This design was run with a modified .lib file in place of the original IHP SG13G2 PDK's. Gate delays, capacitances and power were changed (see the excerpt below), so these are not the results of the original IHP SG13G2. The PDK's .lef, .gds and wire RC files are unchanged.

[config.mk]
export PLATFORM = ihp-sg13g2
export DESIGN_NAME = reg_buffer_ctrl
export DESIGN_NICKNAME = d
export VERILOG_FILES = /design/src/rtl/reg_buffer_ctrl.sv
export SDC_FILE = /design/constraint.sdc
export NUM_CORES = 1
export LEC_CHECK = 0
export ABC_AREA = 1
export BUFFER_PORTS_ARGS = -buffer_cell sg13g2_buf_2
export CORE_AREA = 30 30 93 96
export CTS_BUF_LIST = sg13g2_buf_4
export DETAILED_ROUTE_END_ITERATION = 10
export DIE_AREA = 0 0 123 126
export LIB_FILES = /design/modified/sg13g2_stdcell_typ_1p20V_25C.lib
export SYNTH_ARGS = -nofsm -noshare
export SYNTH_HDL_FRONTEND = slang
export SYNTH_SLANG_ARGS = --single-unit
export TNS_END_PERCENT = 1
[constraint.sdc]
create_clock -name clk -period 2.9 [get_ports clk]
set_clock_uncertainty 0.2 [all_clocks]
set_input_delay 0.145 -clock clk [delete_from_list [all_inputs] [get_ports clk]]
set_output_delay 0.145 -clock clk [all_outputs]
set_load 0.05 [all_outputs]
[src/rtl/reg_buffer_ctrl.sv]
// Purpose : valid-bit tracker, occupancy counter and IDLE/RUN/FLUSH sequencer for a DELAY-stage register-buffer array.
// Latency : a beat accepted in cycle t presents m_valid in cycle t+DELAY when the output is not stalled.
// Backpr. : a stall at the output (m_valid & ~m_ready) freezes the whole array and drops s_ready; no beat is lost.
//
// Ports:
//   clk        - single clock, rising edge
//   rstn       - synchronous reset, active HIGH despite the name (1 = reset)
//   start      - one-cycle request to begin accepting beats (IDLE -> RUN)
//   flush      - one-cycle request to stop accepting and drain (RUN -> FLUSH)
//   s_valid    - upstream beat valid
//   s_ready    - upstream beat accepted this cycle (never depends on s_valid)
//   m_valid    - array output stage holds a valid beat
//   m_ready    - downstream accepts the output beat
//   buf_en     - shared shift enable for the array stages
//   occupancy  - number of valid beats currently in the array
//   busy       - state is not IDLE
//   flush_done - one-cycle pulse when a drain has emptied the array
module reg_buffer_ctrl #(
    parameter int DELAY = 4,   // stage count, >= 2
    parameter int CNT_W = 4    // occupancy width, 2**CNT_W > DELAY
) (
    input  logic             clk,
    input  logic             rstn,
    input  logic             start,
    input  logic             flush,
    input  logic             s_valid,
    output logic             s_ready,
    output logic             m_valid,
    input  logic             m_ready,
    output logic             buf_en,
    output logic [CNT_W-1:0] occupancy,
    output logic             busy,
    output logic             flush_done
);

    typedef enum logic [1:0] {
        IDLE  = 2'd0,
        RUN   = 2'd1,
        FLUSH = 2'd2
    } state_t;

    localparam logic [CNT_W-1:0] CNT_ONE = 1;

    state_t           state_q;
    state_t           state_d;
    logic [DELAY-1:0] v_q;
    logic [CNT_W-1:0] occ_q;

    logic             in_rst;
    logic             out_vld;
    logic             advance;
    logic             s_fire;
    logic             m_fire;
    logic             drained;

    // Outputs are forced quiet for the whole time reset is held, so nothing
    // downstream sees stale state in the reset cycle itself.
    assign in_rst  = rstn;
    assign out_vld = v_q[DELAY-1] & ~in_rst;

    // The array shifts as one unit: it may move whenever the output stage is
    // empty or being taken.
    assign advance = ~out_vld | m_ready;
    assign s_ready = advance & (state_q == RUN) & ~in_rst;
    assign s_fire  = s_valid & s_ready;
    assign m_fire  = out_vld & m_ready;

    // Only clock the datapath when something is actually in it or entering.
    assign buf_en  = advance & (s_fire | (|v_q)) & ~in_rst;

    assign drained    = (occ_q == '0);
    assign m_valid    = out_vld;
    assign occupancy  = in_rst ? '0 : occ_q;
    assign busy       = (state_q != IDLE) & ~in_rst;
    assign flush_done = (state_q == FLUSH) & drained & ~in_rst;

    // State register, valid vector and occupancy counter.
    always_ff @(posedge clk) begin
        if (rstn) begin
            state_q <= IDLE;
            v_q     <= '0;
            occ_q   <= '0;
        end else begin
            state_q <= state_d;
            if (advance) begin
                v_q <= {v_q[DELAY-2:0], s_fire};
            end
            // Simultaneous enter and leave cancel; counter tracks popcount(v).
            if (s_fire && !m_fire) begin
                occ_q <= occ_q + CNT_ONE;
            end else if (m_fire && !s_fire) begin
                occ_q <= occ_q - CNT_ONE;
            end
        end
    end

    // Next-state logic. Start wins over flush in IDLE simply because flush is
    // not looked at there; start is not looked at in RUN or FLUSH.
    always_comb begin
        state_d = state_q;
        case (state_q)
            IDLE: begin
                if (start) begin
                    state_d = RUN;
                end
            end
            RUN: begin
                if (flush) begin
                    state_d = FLUSH;
                end
            end
            FLUSH: begin
                if (drained) begin
                    state_d = IDLE;
                end
            end
            default: begin
                state_d = IDLE;
            end
        endcase
    end

endmodule

[ihp-sg13g2_excerpts/config.mk]
# Excerpt of ihp-sg13g2/config.mk
# A value set with ?= is a default, which the design's own settings replace.
export DONT_USE_CELLS += \
sg13g2_lgcp_1 \
sg13g2_sighold \
sg13g2_slgcp_1 \
sg13g2_dfrbp_2
export MIN_ROUTING_LAYER    ?= Metal2
export MAX_ROUTING_LAYER    ?= Metal5
[ihp-sg13g2_excerpts/tech.lef]
# Excerpt of ihp-sg13g2/lef/sg13g2_tech.lef
LAYER Metal1
  TYPE ROUTING ;
  DIRECTION HORIZONTAL ;
  PITCH 0.42 ;
  WIDTH 0.16 ;
END Metal1
LAYER Metal2
  TYPE ROUTING ;
  DIRECTION VERTICAL ;
  PITCH 0.48 ;
  WIDTH 0.20 ;
END Metal2
LAYER Metal3
  TYPE ROUTING ;
  DIRECTION HORIZONTAL ;
  PITCH 0.42 ;
  WIDTH 0.20 ;
END Metal3
LAYER Metal4
  TYPE ROUTING ;
  DIRECTION VERTICAL ;
  PITCH 0.48 ;
  WIDTH 0.20 ;
END Metal4
LAYER Metal5
  TYPE ROUTING ;
  DIRECTION HORIZONTAL ;
  PITCH 0.42 ;
  WIDTH 0.20 ;
END Metal5
# Excerpt of ihp-sg13g2/lef/sg13g2_stdcell.lef
SITE CoreSite
  CLASS CORE ;
  SIZE 0.48 BY 3.78 ;
END CoreSite
[ihp-sg13g2_excerpts/setRC.tcl]
# Excerpt of ihp-sg13g2/setRC.tcl
# Resistance in kohm and capacitance in pF, per um of wire. Final timing uses extracted values instead.
set_layer_rc -layer Metal2 -resistance 2.53519E-03 -capacitance 1.69121E-04
set_layer_rc -layer Metal3 -resistance 1.54329E-03 -capacitance 1.82832E-04
set_layer_rc -layer Metal4 -resistance 6.31424E-04 -capacitance 1.66454E-04
set_layer_rc -layer Metal5 -resistance 6.84051E-04 -capacitance 8.57431E-05
set_wire_rc -signal -resistance 2.07259E-03 -capacitance 1.73072E-04
set_wire_rc -clock -resistance 2.48603E-03 -capacitance 1.44812E-04
[ihp-sg13g2_excerpts/modified/cells.lib]
/* Modified .lib (not the original IHP SG13G2 values) */
/* Excerpt of the modified library that the flow read. Cells: for some kinds of gate, the type with
   the most total area after synthesis (run 1). It also covers part of the worst setup path after
   synthesis (run 1). Some of that path's arcs have their delay table, with only the index points
   near the path's slews and loads. The other tables are samples, cut to their first index points.
   Everything else is left out. */
/* /design/modified/sg13g2_stdcell_typ_1p20V_25C.lib (modified) */
library (sg13g2_stdcell_typ_1p20V_25C) {
  delay_model : table_lookup;
  capacitive_load_unit (1,pf);
  leakage_power_unit : "1pW";
  time_unit : "1ns";
  voltage_unit : "1V";
  input_threshold_pct_fall : 50;
  input_threshold_pct_rise : 50;
  nom_voltage : 1.2;
  output_threshold_pct_fall : 50;
  output_threshold_pct_rise : 50;
  slew_lower_threshold_pct_fall : 20;
  slew_lower_threshold_pct_rise : 20;
  slew_upper_threshold_pct_fall : 80;
  slew_upper_threshold_pct_rise : 80;
  power_lut_template (POWER_7x7ds1) {
    variable_1 : input_transition_time;
    variable_2 : total_output_net_capacitance;
  }
  lu_table_template (TIMING_DELAY_7x7ds1) {
    variable_1 : input_net_transition;
    variable_2 : total_output_net_capacitance;
  }
  power_lut_template (passive_POWER_7x1ds1) {
    variable_1 : input_transition_time;
  }
  cell (sg13g2_a21oi_1) {
    area : 9.072;
    cell_leakage_power : 185.453;
    pin (Y) {
      direction : "output";
      function : "!((A1*A2)+B1)";
    }
    pin (A1) {
      direction : "input";
      capacitance : 0.00322489;
    }
    pin (A2) {
      direction : "input";
      capacitance : 0.00326295;
    }
    pin (B1) {
      direction : "input";
      capacitance : 0.00307977;
    }
  }
  cell (sg13g2_a21oi_2) {
    area : 14.5152;
    pin (Y) {
      direction : "output";
      function : "!((A1*A2)+B1)";
      timing () {
        related_pin : "A1";
        timing_sense : negative_unate;
        timing_type : combinational;
        cell_fall (TIMING_DELAY_7x7ds1) {
          index_1 ("0.0186, 0.0966, 0.174");
          index_2 ("0.001, 0.0468");
          values ( \
            "0.0451181, 0.167036", \
            "0.0796549, 0.219575", \
            "0.100832, 0.265611" \
          );
        }
      }
    }
    pin (A1) {
      direction : "input";
      capacitance : 0.00621995;
    }
    pin (A2) {
      direction : "input";
      capacitance : 0.0065059;
    }
    pin (B1) {
      direction : "input";
      capacitance : 0.00603492;
    }
  }
  cell (sg13g2_and2_1) {
    area : 9.072;
    cell_leakage_power : 141.738;
    pin (X) {
      direction : "output";
      function : "(A*B)";
      timing () {
        related_pin : "B";
        timing_sense : positive_unate;
        timing_type : combinational;
        cell_fall (TIMING_DELAY_7x7ds1) {
          index_1 ("0.0186, 0.0966");
          index_2 ("0.001, 0.0234");
          values ( \
            "0.0761916, 0.146277", \
            "0.120734, 0.192221" \
          );
        }
      }
    }
    pin (A) {
      direction : "input";
      capacitance : 0.00261884;
    }
    pin (B) {
      direction : "input";
      capacitance : 0.0026122;
    }
  }
  cell (sg13g2_buf_4) {
    area : 14.5152;
    cell_leakage_power : 394.704;
    pin (X) {
      direction : "output";
      function : "A";
      timing () {
        related_pin : "A";
        timing_sense : positive_unate;
        timing_type : combinational;
        cell_rise (TIMING_DELAY_7x7ds1) {
          index_1 ("0.0186, 0.0966, 0.174");
          index_2 ("0.001, 0.0936");
          values ( \
            "0.0680282, 0.140613", \
            "0.10806, 0.18178", \
            "0.136386, 0.212481" \
          );
        }
      }
    }
    pin (A) {
      direction : "input";
      capacitance : 0.00373917;
    }
  }
  cell (sg13g2_dfrbpq_1) {
    area : 48.9888;
    cell_leakage_power : 969.98;
    pin (Q) {
      direction : "output";
      function : "IQ";
      timing () {
        related_pin : "CLK";
        timing_sense : non_unate;
        timing_type : rising_edge;
        cell_rise (TIMING_DELAY_7x7ds1) {
          index_1 ("0.0186, 0.0966");
          index_2 ("0.001, 0.0234");
          values ( \
            "0.243847, 0.345627", \
            "0.302457, 0.405135" \
          );
        }
      }
    }
    pin (CLK) {
      direction : "input";
      capacitance : 0.00285277;
      internal_power () {
        rise_power (passive_POWER_7x1ds1) {
          index_1 ("0.0186, 0.0966, 0.174");
          values ( \
            "0.0180063, 0.0173766, 0.0174196" \
          );
        }
      }
    }
    pin (D) {
      direction : "input";
      capacitance : 0.00146221;
    }
    pin (RESET_B) {
      direction : "input";
      capacitance : 0.00523926;
    }
    ff (IQ,IQN) {
      clear : "RESET_B'";
      clocked_on : "CLK";
      next_state : "D";
    }
  }
  cell (sg13g2_inv_1) {
    area : 5.4432;
    cell_leakage_power : 88.2045;
    pin (Y) {
      direction : "output";
      function : "!(A)";
    }
    pin (A) {
      direction : "input";
      capacitance : 0.00335492;
    }
  }
  cell (sg13g2_inv_4) {
    area : 10.8864;
    pin (Y) {
      direction : "output";
      function : "!(A)";
      timing () {
        related_pin : "A";
        timing_sense : negative_unate;
        timing_type : combinational;
        cell_fall (TIMING_DELAY_7x7ds1) {
          index_1 ("0.0966, 0.174");
          index_2 ("0.001, 0.0936");
          values ( \
            "0.047011, 0.172985", \
            "0.0587028, 0.222892" \
          );
        }
      }
    }
    pin (A) {
      direction : "input";
      capacitance : 0.0131287;
    }
  }
  cell (sg13g2_nand2_1) {
    area : 7.2576;
    cell_leakage_power : 162.491;
    pin (Y) {
      direction : "output";
      function : "!(A*B)";
      internal_power () {
        related_pin : "B";
        rise_power (POWER_7x7ds1) {
          index_1 ("0.0186, 0.0966, 0.174");
          index_2 ("0.001, 0.0234, 0.039");
          values ( \
            "0.00318413, 0.00342496, 0.00338467", \
            "0.00293511, 0.00320275, 0.00321124", \
            "0.00312502, 0.00310209, 0.00316267" \
          );
        }
      }
    }
    pin (A) {
      direction : "input";
      capacitance : 0.00337654;
    }
    pin (B) {
      direction : "input";
      capacitance : 0.0034844;
    }
  }
  cell (sg13g2_nand3_1) {
    area : 9.072;
    pin (Y) {
      direction : "output";
      function : "!(A*B*C)";
      timing () {
        related_pin : "C";
        timing_sense : negative_unate;
        timing_type : combinational;
        cell_fall (TIMING_DELAY_7x7ds1) {
          index_1 ("0.0966, 0.174");
          index_2 ("0.001, 0.0234");
          values ( \
            "0.129313, 0.34907", \
            "0.155827, 0.390285" \
          );
        }
      }
    }
    pin (A) {
      direction : "input";
      capacitance : 0.00336933;
    }
    pin (B) {
      direction : "input";
      capacitance : 0.0035211;
    }
    pin (C) {
      direction : "input";
      capacitance : 0.00348563;
    }
  }
  cell (sg13g2_nor2_1) {
    area : 7.2576;
    cell_leakage_power : 127.702;
    pin (Y) {
      direction : "output";
      function : "!(A+B)";
      timing () {
        related_pin : "B";
        timing_sense : negative_unate;
        timing_type : combinational;
        cell_fall (TIMING_DELAY_7x7ds1) {
          index_1 ("0.174, 0.3294, 0.6408");
          index_2 ("0.001, 0.0234");
          values ( \
            "0.0823608, 0.232777", \
            "0.103992, 0.310394", \
            "0.131859, 0.423985" \
          );
        }
      }
      internal_power () {
        related_pin : "B";
        rise_power (POWER_7x7ds1) {
          index_1 ("0.0186, 0.0966, 0.174");
          index_2 ("0.001, 0.0234, 0.039");
          values ( \
            "0.00319907, 0.00379743, 0.00380102", \
            "0.00307961, 0.00343467, 0.00348554", \
            "0.00330029, 0.003403, 0.00343026" \
          );
        }
      }
    }
    pin (A) {
      direction : "input";
      capacitance : 0.00331434;
    }
    pin (B) {
      direction : "input";
      capacitance : 0.00318178;
    }
  }
  cell (sg13g2_o21ai_1) {
    area : 9.072;
    cell_leakage_power : 192.493;
    pin (Y) {
      direction : "output";
      function : "!((A1+A2)*B1)";
      timing () {
        related_pin : "A1";
        timing_sense : negative_unate;
        timing_type : combinational;
        cell_rise (TIMING_DELAY_7x7ds1) {
          index_1 ("0.0186, 0.0966");
          index_2 ("0.001, 0.0234");
          values ( \
            "0.0895676, 0.29966", \
            "0.127767, 0.343083" \
          );
        }
      }
    }
    pin (A1) {
      direction : "input";
      capacitance : 0.00350641;
    }
    pin (A2) {
      direction : "input";
      capacitance : 0.00347422;
    }
    pin (B1) {
      direction : "input";
      capacitance : 0.00333802;
    }
  }
  cell (sg13g2_or2_1) {
    area : 9.072;
    pin (X) {
      direction : "output";
      function : "(A+B)";
      timing () {
        related_pin : "B";
        timing_sense : positive_unate;
        timing_type : combinational;
        cell_fall (TIMING_DELAY_7x7ds1) {
          index_1 ("0.0186, 0.0966");
          index_2 ("0.001, 0.0234");
          values ( \
            "0.0937578, 0.164367", \
            "0.128595, 0.200147" \
          );
        }
      }
    }
    pin (A) {
      direction : "input";
      capacitance : 0.00269094;
    }
    pin (B) {
      direction : "input";
      capacitance : 0.00250386;
    }
  }
  cell (sg13g2_or3_1) {
    area : 12.7008;
    cell_leakage_power : 219.461;
    pin (X) {
      direction : "output";
      function : "(A+B+C)";
    }
    pin (A) {
      direction : "input";
      capacitance : 0.00282771;
    }
    pin (B) {
      direction : "input";
      capacitance : 0.00275512;
    }
    pin (C) {
      direction : "input";
      capacitance : 0.00261936;
    }
  }
  cell (sg13g2_tiehi) {
    area : 7.2576;
    cell_leakage_power : 59.8081;
    pin (L_HI) {
      direction : "output";
      function : "1";
    }
  }
  cell (sg13g2_xnor2_1) {
    area : 14.5152;
    cell_leakage_power : 383.691;
    pin (Y) {
      direction : "output";
      function : "!(A^B)";
      timing () {
        related_pin : "A";
        timing_sense : non_unate;
        timing_type : combinational;
        cell_rise (TIMING_DELAY_7x7ds1) {
          index_1 ("0.0186, 0.0966, 0.174");
          index_2 ("0.001, 0.0234, 0.039");
          values ( \
            "0.0679951, 0.233019, 0.345434", \
            "0.102422, 0.273229, 0.386099", \
            "0.123809, 0.307959, 0.421804" \
          );
        }
      }
    }
    pin (A) {
      direction : "input";
      capacitance : 0.00803916;
    }
    pin (B) {
      direction : "input";
      capacitance : 0.00727628;
    }
  }
}
(results with the modified .lib)
# ---- Cells and area after synthesis (run 1), for the excerpt's cell types
# cell count area_um2
set synth_cell_usage {}
lappend synth_cell_usage {dfrbpq_1 10 489.9}
lappend synth_cell_usage {nor2_1 12 87.1}
lappend synth_cell_usage {nand2_1 9 65.3}
lappend synth_cell_usage {inv_1 11 59.9}
lappend synth_cell_usage {a21oi_1 6 54.4}
lappend synth_cell_usage {a21oi_2 3 43.5}
lappend synth_cell_usage {xnor2_1 3 43.5}
lappend synth_cell_usage {o21ai_1 4 36.3}
lappend synth_cell_usage {nand3_1 3 27.2}
lappend synth_cell_usage {buf_4 1 14.5}
lappend synth_cell_usage {or3_1 1 12.7}
lappend synth_cell_usage {inv_4 1 10.9}
lappend synth_cell_usage {and2_1 1 9.1}
lappend synth_cell_usage {or2_1 1 9.1}
lappend synth_cell_usage {tiehi 1 7.3}
lappend synth_cell_usage {{other types (9)} 11 110.6}
lappend synth_cell_usage {total 78 1081.3}

# ---- Cell delays on the worst setup path before layout (run 1)
# OpenSTA, ideal clock, no wires.
dict set report synth_path_start {
  path_type {flip-flop to flip-flop}
  launch_clock_arrival_ns 0.0000
}
# cell arc edges input_transition_ns fanout load_cap_pF cell_delay_ns
set synth_path_arcs {}
lappend synth_path_arcs {dfrbpq_1 {CLK -> Q} {rise -> rise} 0.0000 2 0.0166 0.3008}
lappend synth_path_arcs {inv_4 {A -> Y} {rise -> fall} 0.1204 3 0.0127 0.0680}
lappend synth_path_arcs {nor2_2 {B -> Y} {fall -> rise} 0.0473 4 0.0144 0.1242}
lappend synth_path_arcs {nand3_1 {C -> Y} {rise -> fall} 0.1232 4 0.0158 0.2866}
lappend synth_path_arcs {nor2_2 {B -> Y} {fall -> rise} 0.2480 3 0.0172 0.2281}
lappend synth_path_arcs {nor2_1 {B -> Y} {rise -> fall} 0.1920 2 0.0090 0.1408}
lappend synth_path_arcs {a21oi_2 {B1 -> Y} {fall -> rise} 0.1005 2 0.0135 0.1336}
lappend synth_path_arcs {a21oi_2 {A1 -> Y} {rise -> fall} 0.1153 2 0.0057 0.0998}
lappend synth_path_arcs {or2_1 {B -> X} {fall -> fall} 0.0870 1 0.0026 0.1293}
lappend synth_path_arcs {and2_1 {B -> X} {fall -> fall} 0.0305 1 0.0015 0.0845}
dict set report synth_path_end {
  t_arrival_ns 1.5957
  t_required_ns 2.5154
  path_slack_ns 0.9197
}

(results with the modified .lib)
==> results of run 1 <==
## routing by layer
metal | GRT usage | routed length [um]
Metal5 | 0 | 0
Metal4 | 0 | 8
Metal3 | 0.0385 | 1120
Metal2 | 0.0394 | 931
## worst paths after layout
path,start,to,slack [ps],cells after the start
min,start,state_q[0]$_SDFFE_PP0P_,30,3
max reg2reg,state_q[0]$_SDFFE_PP0P_,occ_q[3]$_SDFFE_PP0P_,710,9
max,state_q[0]$_SDFFE_PP0P_,occ_q[3]$_SDFFE_PP0P_,710,9
min reg2reg,v_q[1]$_SDFFE_PP0P_,v_q[2]$_SDFFE_PP0P_,310,2
## logic make-up (layout without fill, tap and decap cells)
family / after synthesis / after routing / share of synthesized area
and+or+nand+nor: 36 / 36 / 0.280
AOI/OAI and AO/OA: 14 / 14 / 0.134
buffers and inverters: 14 / 31 / 0.0856
DFF: 10 / 10 / 0.453
xor gates and xnor gates: 3 / 3 / 0.0403
other: 1 / 10 / 0.00671
## flip-flops by register name, indices dropped and copies added (netlist names)
name	cells
occ_q	4
v_q	4
state_q	2
## power breakdown
part	internal [mW]	switching (mW)	total, mW
logic	0.0168	0.0256	0.0424
clock network	0.0440	0.0295	0.0736
registers	0.315	0.00263	0.317
total	0.375	0.0577	0.433
## worst reg2reg max path: cells and delay by family, from the launching register on
family          cells  stage delay [ps]
buf+inv             1               70
flops               1              330
compound gates      3              370
simple gates        5             1030
## layout make-up
cell class / count / area (um^2)
Inverter: 13 / 78.0
Sequential cell: 10 / 490
Clock buffer: 3 / 43.5
Timing Repair Buffer: 15 / 134
Fill cell: 282 / 2700
Multi-Input combinational cell: 53 / 492
Tie cell: 10 / 72.6
## layout by cell type (no fill, tap or decap), types with 2 or more instances in the layout
master | netlist | final
nor2_1 | 12 | 12
nand2_1 | 9 | 9
tiehi | 1 | 10
dfrbpq_1 | 10 | 10
buf_4 | 1 | 3
nor2_2 | 2 | 2
nand3_1 | 3 | 3
a21oi_2 | 3 | 3
a21oi_1 | 6 | 6
xnor2_1 | 3 | 3
nor4_1 | 2 | 2
inv_1 | 11 | 11
buf_2 | 0 | 14
o21ai_1 | 4 | 4
## through the flow
stage	utilization	hold slack (ps)	area (um^2)	total power [mW]
floorplan	-	113	1150	0.353
global placement	0.316	193	1270	0.363
detailed placement	0.316	202	1270	0.363
CTS	0.327	23.9	1310	0.437
global route	0.327	32.9	1310	0.445
finish	0.327	29.7	1310	0.433
==> run_results.csv, run 1 <==
group,metric,value,unit
outcome,status,"finished, final reports clean",
synthesis,avgSynthCellArea,13.9,um^2
finish,drive_gt1_frac,0.240,
clock_tree,cts_tree,"built",
synthesis,synth_most_common_cell,"nor2_1",
die,die_w,123,um
synthesis,synth.ff_latch_count,10,
route,wire_per_inst,19.8,um
die,core-area,4010,um^2
clock_tree,cts_setup_buffers,0,
setup_path,cp-start-kind,"flop",
synthesis,synthTopCellsByCount,"nor2_1, inv_1, dfrbpq_1",
global_routing,first_global_vias,552,
timing,drv_fanout,0,
finish,n_antenna_cell,0,
setup_path,arrival,1980,ps
clock_tree,htreeDepth,1,
setup_path,crit_chain,"inv_4 > nor2_2 > nand3_1 > nor2_2 > nor2_1 > a21oi_2 > a21oi_2 > a21oi_1 > and2_1",
setup_path,cp_slowest_cell,"nand3_1",
setup_path,end_kind,"flop",
finish,synthToLayoutAreaGrowth,21.1,%
global_routing,grt_use_total,0.0195,
clock_tree,clk_pin_slew,40,ps
timing,setup_ws,705,ps
finish,nets,112,
clock_tree,clkSinkCount,10,
global_routing,grt_max_degree,9,
timing,tns,0,ps
route,remaining_drc_errors,0,
setup_path,critPathKind,"reg -> reg",
clock_tree,cts_buffers,3,
synthesis,synth_warnings,1,
timing,hold_viol,0,
clock_tree,insertion_delay,160,ps
die,pin_count,15,
setup_path,crit_family,"simple AND/OR/NAND/NOR gates",
placement,hpwl,1730,um
global_routing,grt_antenna_before_repair,0,
timing,tightestPinTransition,342,ps
timing,fin_crit_sh,0.757,
placement,port_buffers,14,
route,vias,541,
placement,place_ws,730,ps
global_routing,grt_overflow,0,
die,start_util,0.270,
job,maxCapViolCount,0,
synthesis,synthCells,78,
synthesis,yosysTopAreaCell,"dfrbpq_1",
clock_tree,cts_buffer_depth,2,
route,routed_via_density,5.20,
setup_path,crit_buf_inv,1,
placement,gp_congestion,0.516,
die,n_tap_cell,0,
power,cellLeakagePower,186,nW
synthesis,syn_area,1080,um^2
global_routing,grt_pass1_wl,3290,um
route,ant_nets,0,
synthesis,synth_top_area_share,0.453,
worst_hold_path,hp-class,"in -> reg",
timing,timing.fmax,456,MHz
synthesis,synth_ff_type,"dfrbpq_1",
finish,final_cells,104,
die,dieArea,15500,um^2
clock_tree,cts.repair.resized,0,
clock_tree,holdBufCountCts,0,
synthesis,ys_types,24,
timing,finalSetupViolCount,0,
die,die_h,126,um
die,rows,17,
timing,slew_headroom,0.864,
route,drt-initial-drc-count,18,
clock_tree,root_buffer,"buf_4",
synthesis,seq_area_frac_synth,0.453,
synthesis,ys_top_cells_by_area,"dfrbpq_1, nor2_1, nand2_1",
power,peakVddDrop,1230,uV
timing,min_period,2190,ps
timing,rsz0062_at_grt,"false",
setup_path,cp.required,2680,ps
setup_path,crit_fanout,4,
timing,final_max_slew_viol_count,0,
power,p_per_area,331,nW/um^2
route,wirelength,2060,um
route,drt_first_pass_iters,3,
placement,dp_cells,101,
setup_path,critical-path-max-stage-delay,350,ps
No activity file was read; power rests on OpenSTA's default activity.
==> inputs of run 2 (changes only) <==
==> constraint.sdc (replaced) <==
create_clock -name clk -period 1.99 [get_ports clk]
set_clock_uncertainty 0.2 [all_clocks]
set_input_delay 0.0995 -clock clk [delete_from_list [all_inputs] [get_ports clk]]
set_output_delay 0.0995 -clock clk [all_outputs]
set_load 0.05 [all_outputs]
(results with the modified .lib)
==> run 2 against run 1 <==
Compared with the run above:
- flip-flop and latch count unchanged
- worst hold slack worse by 8.2 ps
- wire length up 2.1%
- critical endpoint unchanged
==> run_results.csv, run 2 (synthesis results as in run 1) <==
group,metric,value,unit
global_routing,grt_antenna_before_repair,0,
power,p_total,640,uW
timing,tns,0,ps
die,n_tap_cell,0,
placement,port_buffers,14,
global_routing,use_metal3,0.0376,
finish,n_antenna_cell,0,
global_routing,grt_pass1_wl,3370,um
worst_hold_path,hp-class,"in -> reg",
die,rows,17,
placement,hpwl,1730,um
clock_tree,clk_pin_slew,40,ps
timing,hold_viol,0,
route,drt_first_pass_iters,3,
setup_path,critPathKind,"in -> reg",
outcome,status,"finished, final reports clean",
die,pin_count,15,
setup_path,endpoint,"occ_q[3]$_SDFFE_PP0P_",
global_routing,grt_overflow,0,
clock_tree,clkSinkCount,10,
job,maxCapViolCount,0,
global_routing,first_global_vias,599,
worst_hold_path,min_from,"flush",
setup_path,crit_start,"rstn",
timing,tightestPinTransition,301,ps
clock_tree,insertion_delay,160,ps
route,wire_per_inst,18.5,um
timing,finalSetupViolCount,0,
route,ant_nets,0,
clock_tree,root_buffer,"buf_4",
power,peakVddDrop,2690,uV
timing,fin_crit_sh,0.954,
placement,gp_congestion,0.518,
setup_path,reg2reg_to,"occ_q[3]$_SDFFE_PP0P_",
die,core-area,4010,um^2
finish,synthToLayoutAreaGrowth,30.9,%
clock_tree,cts_buffers,3,
clock_tree,htreeDepth,1,
setup_path,rrSetupSlack,130,ps
global_routing,use_metal2,0.0421,
finish,reg.largest.list,"occ_q x4, v_q x4, state_q x2",
route,vias,559,
clock_tree,cts_buffer_depth,2,
finish,nets,122,
global_routing,grt_max_degree,8,
timing,timing.fmax,527,MHz
clock_tree,cts_tree,"built",
route,drt-initial-drc-count,22,
finish,final_cells,114,
setup_path,cp.required,1770,ps
timing,slew_headroom,0.880,
setup_path,arrival,1680,ps
setup_path,reg2reg_depth,10,
route,wirelength,2110,um
power,cellLeakagePower,183,nW
route,remaining_drc_errors,0,
die,start_util,0.270,
finish,drive_gt1_frac,0.237,
placement,dp_cells,105,
finish,final_common_cell,"buf_2",
die,die_h,126,um
global_routing,grt_use_metal4,0,
setup_path,r2r-start,"state_q[0]$_SDFFE_PP0P_",
power,p_per_area,452,nW/um^2
die,dieArea,15500,um^2
die,die_w,123,um
finish,final_cell_mix,"buf_2, inv_1, nor2_1, tiehi",
finish,seq_area,492,um^2
global_routing,grt_busiest_layer,"Metal2",
setup_path,cp-start-kind,"input pin",
setup_path,end_kind,"flop",
global_routing,grt_use_total,0.0198,
setup_path,crit_fanout,7,
timing,final_max_slew_viol_count,0,
route,routed_via_density,4.90,
timing,min_period,1900,ps
timing,drv_fanout,0,
finish,fillers,267,
finish,multi_input_area,495,um^2
[run 2: cell types whose count changed in the layout (fill, tap and decap cells not counted)]
| cell | previous run | this run |
|---|---|---|
| buf_1 | 1 | 8 |
| dfrbpq_1 | 10 | 9 |
| dfrbpq_2 | 0 | 1 |
| dlygate4sd3_1 | 0 | 3 |
| nor2_1 | 12 | 11 |
| nor2_2 | 2 | 3 |
[run 2: worst min path at each step]
stage	cells after the start	slack [ps]	end
3_3_place_gp	2	110	state_q[0]$_SDFFE_PP0P_
6_report	3	20	state_q[0]$_SDFFE_PP0P_
2_1_floorplan	2	70	state_q[0]$_SDFFE_PP0P_
3_5_place_dp	2	110	state_q[1]$_SDFFE_PP0P_
5_1_grt	3	50	state_q[0]$_SDFFE_PP0P_
4_1_cts	3	20	state_q[0]$_SDFFE_PP0P_
[run 2: final cells by class]
cell class,instances,area share
clock buffer,3,0.0308
inverter,13,0.0551
multi-input combinational,53,0.350
sequential,10,0.347
tie,10,0.0513
timing repair buffer,25,0.165
[run 2: report_power, final]
part           internal, mW  total [mW]  switching, mW
registers             0.459       0.463        0.00410
logic                0.0298      0.0685         0.0386
clock network        0.0642       0.108         0.0438
[run 2: timing repair]
| item | 4_1_cts | 5_1_grt |
|---|---|---|
| endpoints found under the setup margin | 0 | 3 |
| resized for setup | 0 | 2 |
| hold endpoints to repair | 2 | 0 |
| setup buffers | 0 | 3 |
| hold buffers | 3 | 0 |
[run 2: per-layer routing]
metal	part of all wire	wire length, um	up-vias
Metal1	-	-	321
Metal2	0.45	956	234
Metal3	0.53	1110	4
Metal4	0.019	41	0
Metal5	0	0	-
[run 2: worst max-delay path, cell delays in order]
cell,delay [ps]
dlygate4sd3_1,340
buf_2,110
a21oi_2,110
nand3_1,210
nor2_2,150
buf_1,120
nor2_2,80
a21oi_2,140
a21oi_2,110
a21oi_1,110
and2_1,120
[run 2: through the flow]
stage / cell area (um^2) / utilization / hold slack [ps] / setup slack (ps)
floorplan: 1150 / - / 67.6 / 9.74
finish: 1420 / 0.353 / 21.4 / 91.4
detailed placement: 1300 / 0.323 / 109 / 66.7
global route: 1420 / 0.353 / 45.8 / -4.71
global placement: 1300 / 0.323 / 112 / 133
CTS: 1390 / 0.346 / 20.7 / 32.6
==> inputs of run 3 (changes only) <==
--- a/config.mk
+++ b/config.mk
@@ -5,7 +5,6 @@
 export SDC_FILE = /design/constraint.sdc
 export NUM_CORES = 1
 export LEC_CHECK = 0
-export ABC_AREA = 1
 export BUFFER_PORTS_ARGS = -buffer_cell sg13g2_buf_2
 export CORE_AREA = 30 30 93 96
 export CTS_BUF_LIST = sg13g2_buf_4
(results with the modified .lib)
==> run 3 against run 2 <==
Compared with the run above:
- clock-buffer cell count stayed put
- combinational power is 25% lower
- area after synthesis is 1.3% lower
- final area is 6.3% lower
==> run_results.csv, run 3 <==
group,metric,value,unit
placement,dp_cells,96,
route,metal2Wirelength,1170,um
power,p_total,617,uW
global_routing,grt_max_degree,9,
timing,final_max_slew_viol_count,0,
setup_path,critPathKind,"reg -> out",
finish,reg.largest.list,"occ_q x4, v_q x4, state_q x2",
global_routing,grt_antenna_before_repair,0,
worst_hold_path,hold_depth,3,
finish,nets,108,
route,top_layer,"Metal4",
finish,final_area,1330,um^2
timing,fin_crit_sh,0.837,
power,cellLeakagePower,183,nW
outcome,status,"finished, final reports clean",
timing,tightestPinTransition,239,ps
global_routing,first_global_vias,545,
timing,hold_viol,0,
route,metal4WireLength,29,um
synthesis,synth_top_area_share,0.459,
power,p_per_area,465,nW/um^2
timing,rsz0062_at_grt,"false",
die,core-area,4010,um^2
clock_tree,clkSinkCount,10,
route,wl_metal3,866,um
finish,drive_gt1_frac,0.220,
route,wire_per_inst,20.6,um
synthesis,synthTopCellsByCount,"nor2_1, dfrbpq_1, a21oi_1, inv_1, nand3_1",
clock_tree,insertion_delay,160,ps
worst_hold_path,min_to,"state_q[0]$_SDFFE_PP0P_",
route,wirelength,2060,um
clock_tree,cts.repair.resized,0,
synthesis,synthCells,71,
setup_path,reg2reg_to,"occ_q[2]$_SDFFE_PP0P_",
placement,place_area,1270,um^2
synthesis,ys_types,25,
route,drt_first_pass_iters,4,
die,rows,17,
setup_path,rrSetupSlack,350,ps
power,peakVddDrop,2780,uV
synthesis,ys_top_cells_by_area,"dfrbpq_1, nor2_1, a21oi_1",
synthesis,synth_warnings,1,
synthesis,synth_most_common_cell,"nor2_1",
finish,final_cells,100,
clock_tree,htreeDepth,1,
setup_path,r2r-start,"state_q[1]$_SDFFE_PP0P_",
timing,setup_ws,324,ps
synthesis,synth.ff_latch_count,10,
placement,gp_congestion,0.488,
worst_hold_path,min_from,"start",
setup_path,crit_fanout,4,
clock_tree,clk_pin_slew,40,ps
timing,slew_headroom,0.905,
timing,min_period,1670,ps
synthesis,syn_area,1070,um^2
timing,drv_fanout,0,
setup_path,reg2reg_depth,6,
setup_path,cp-start-kind,"flop",
synthesis,avgSynthCellArea,15.0,um^2
finish,synthToLayoutAreaGrowth,24.3,%
timing,finalSetupViolCount,0,
synthesis,synth_ff_type,"dfrbpq_1",
finish,seq_area,490,um^2
route,remaining_drc_errors,0,
global_routing,grt_pass1_wl,3310,um
job,maxCapViolCount,0,
finish,fillers,283,
finish,final_cell_mix,"buf_2, nor2_1, dfrbpq_1, tiehi",
clock_tree,root_buffer,"buf_4",
clock_tree,cts_buffer_depth,2,
finish,multi_input_area,508,um^2
route,routed_via_density,5.13,
setup_path,end_kind,"output pin",
die,dieArea,15500,um^2
route,drt-initial-drc-count,30,
finish,final_common_cell,"buf_2",
die,pin_count,15,
route,ant_nets,0,
clock_tree,cts_tree,"built",
route,vias,513,
die,start_util,0.266,
placement,port_buffers,14,
timing,timing.fmax,600,MHz
global_routing,grt_use_total,0.0196,
die,die_w,123,um
placement,place_ws,368,ps
global_routing,grt_overflow,0,
synthesis,seq_area_frac_synth,0.459,
synthesis,yosysTopAreaCell,"dfrbpq_1",
worst_hold_path,hp-class,"in -> reg",
die,die_h,126,um
placement,hpwl,1780,um
die,n_tap_cell,0,
setup_path,arrival,1370,ps
finish,n_antenna_cell,0,
clock_tree,cts_buffers,3,
timing,tns,0,ps
setup_path,cp.required,1690,ps
## run 3: cell families after synthesis
family,synth area share
multiplexers,0.0527
AO/OA/AOI/OAI,0.0680
other,0.00680
AND/OR/NAND/NOR,0.342
XOR/XNOR,0.0136
flip-flops,0.459
buffers and inverters,0.0578
## run 3: through the flow
stage | util | hold slack (ps)
floorplan | - | 87.5
finish | 0.331 | 31.9
global placement | 0.316 | 101
detailed placement | 0.316 | 98.1
CTS | 0.331 | 20.0
global route | 0.331 | 42.5
## run 3: repair_timing
| item | in CTS | in global routing |
|---|---|---|
| setup buffers | 0 | 0 |
| hold buffers | 1 | 0 |
| endpoints found under the hold margin | 1 | 0 |
## run 3: worst max-delay path: stages, from the launching register on
cell      delay, ps
dfrbpq_1        350
nor2_2          180
nand3_1         230
nor4_1          240
buf_2           210
## run 3: power breakdown
group | switching [mW] | internal (mW)
sequential | 0.00478 | 0.456
combinational | 0.0287 | 0.0225
clock | 0.0414 | 0.0641
## run 3: metal layers
metal / up-vias / GRT usage
Metal5: - / 0
Metal4: 0 / 0
Metal3: 8 / 0.0324
Metal2: 211 / 0.0478
Metal1: 294 / -
## run 3: area by class of cell
class                   instances  share of cell area
flip-flops and latches         10               0.369
inverters                       6              0.0246
clock buffers                   3              0.0328
multi-input cells              51               0.383
tie cells                      10              0.0547
repair buffers                 20               0.135
## run 3: worst max path at each step
stage                                 start                    end  slack, ps  cells after the start
finish                occ_q[0]$_SDFFE_PP0P_             flush_done        320                      4
global route          occ_q[0]$_SDFFE_PP0P_             flush_done        240                      4
CTS                   occ_q[0]$_SDFFE_PP0P_             flush_done        300                      4
detailed placement  state_q[1]$_SDFFE_PP0P_  occ_q[2]$_SDFFE_PP0P_        370                      6
global placement    state_q[1]$_SDFFE_PP0P_  occ_q[3]$_SDFFE_PP0P_        440                      5
floorplan             occ_q[0]$_SDFFE_PP0P_             flush_done          3                      3
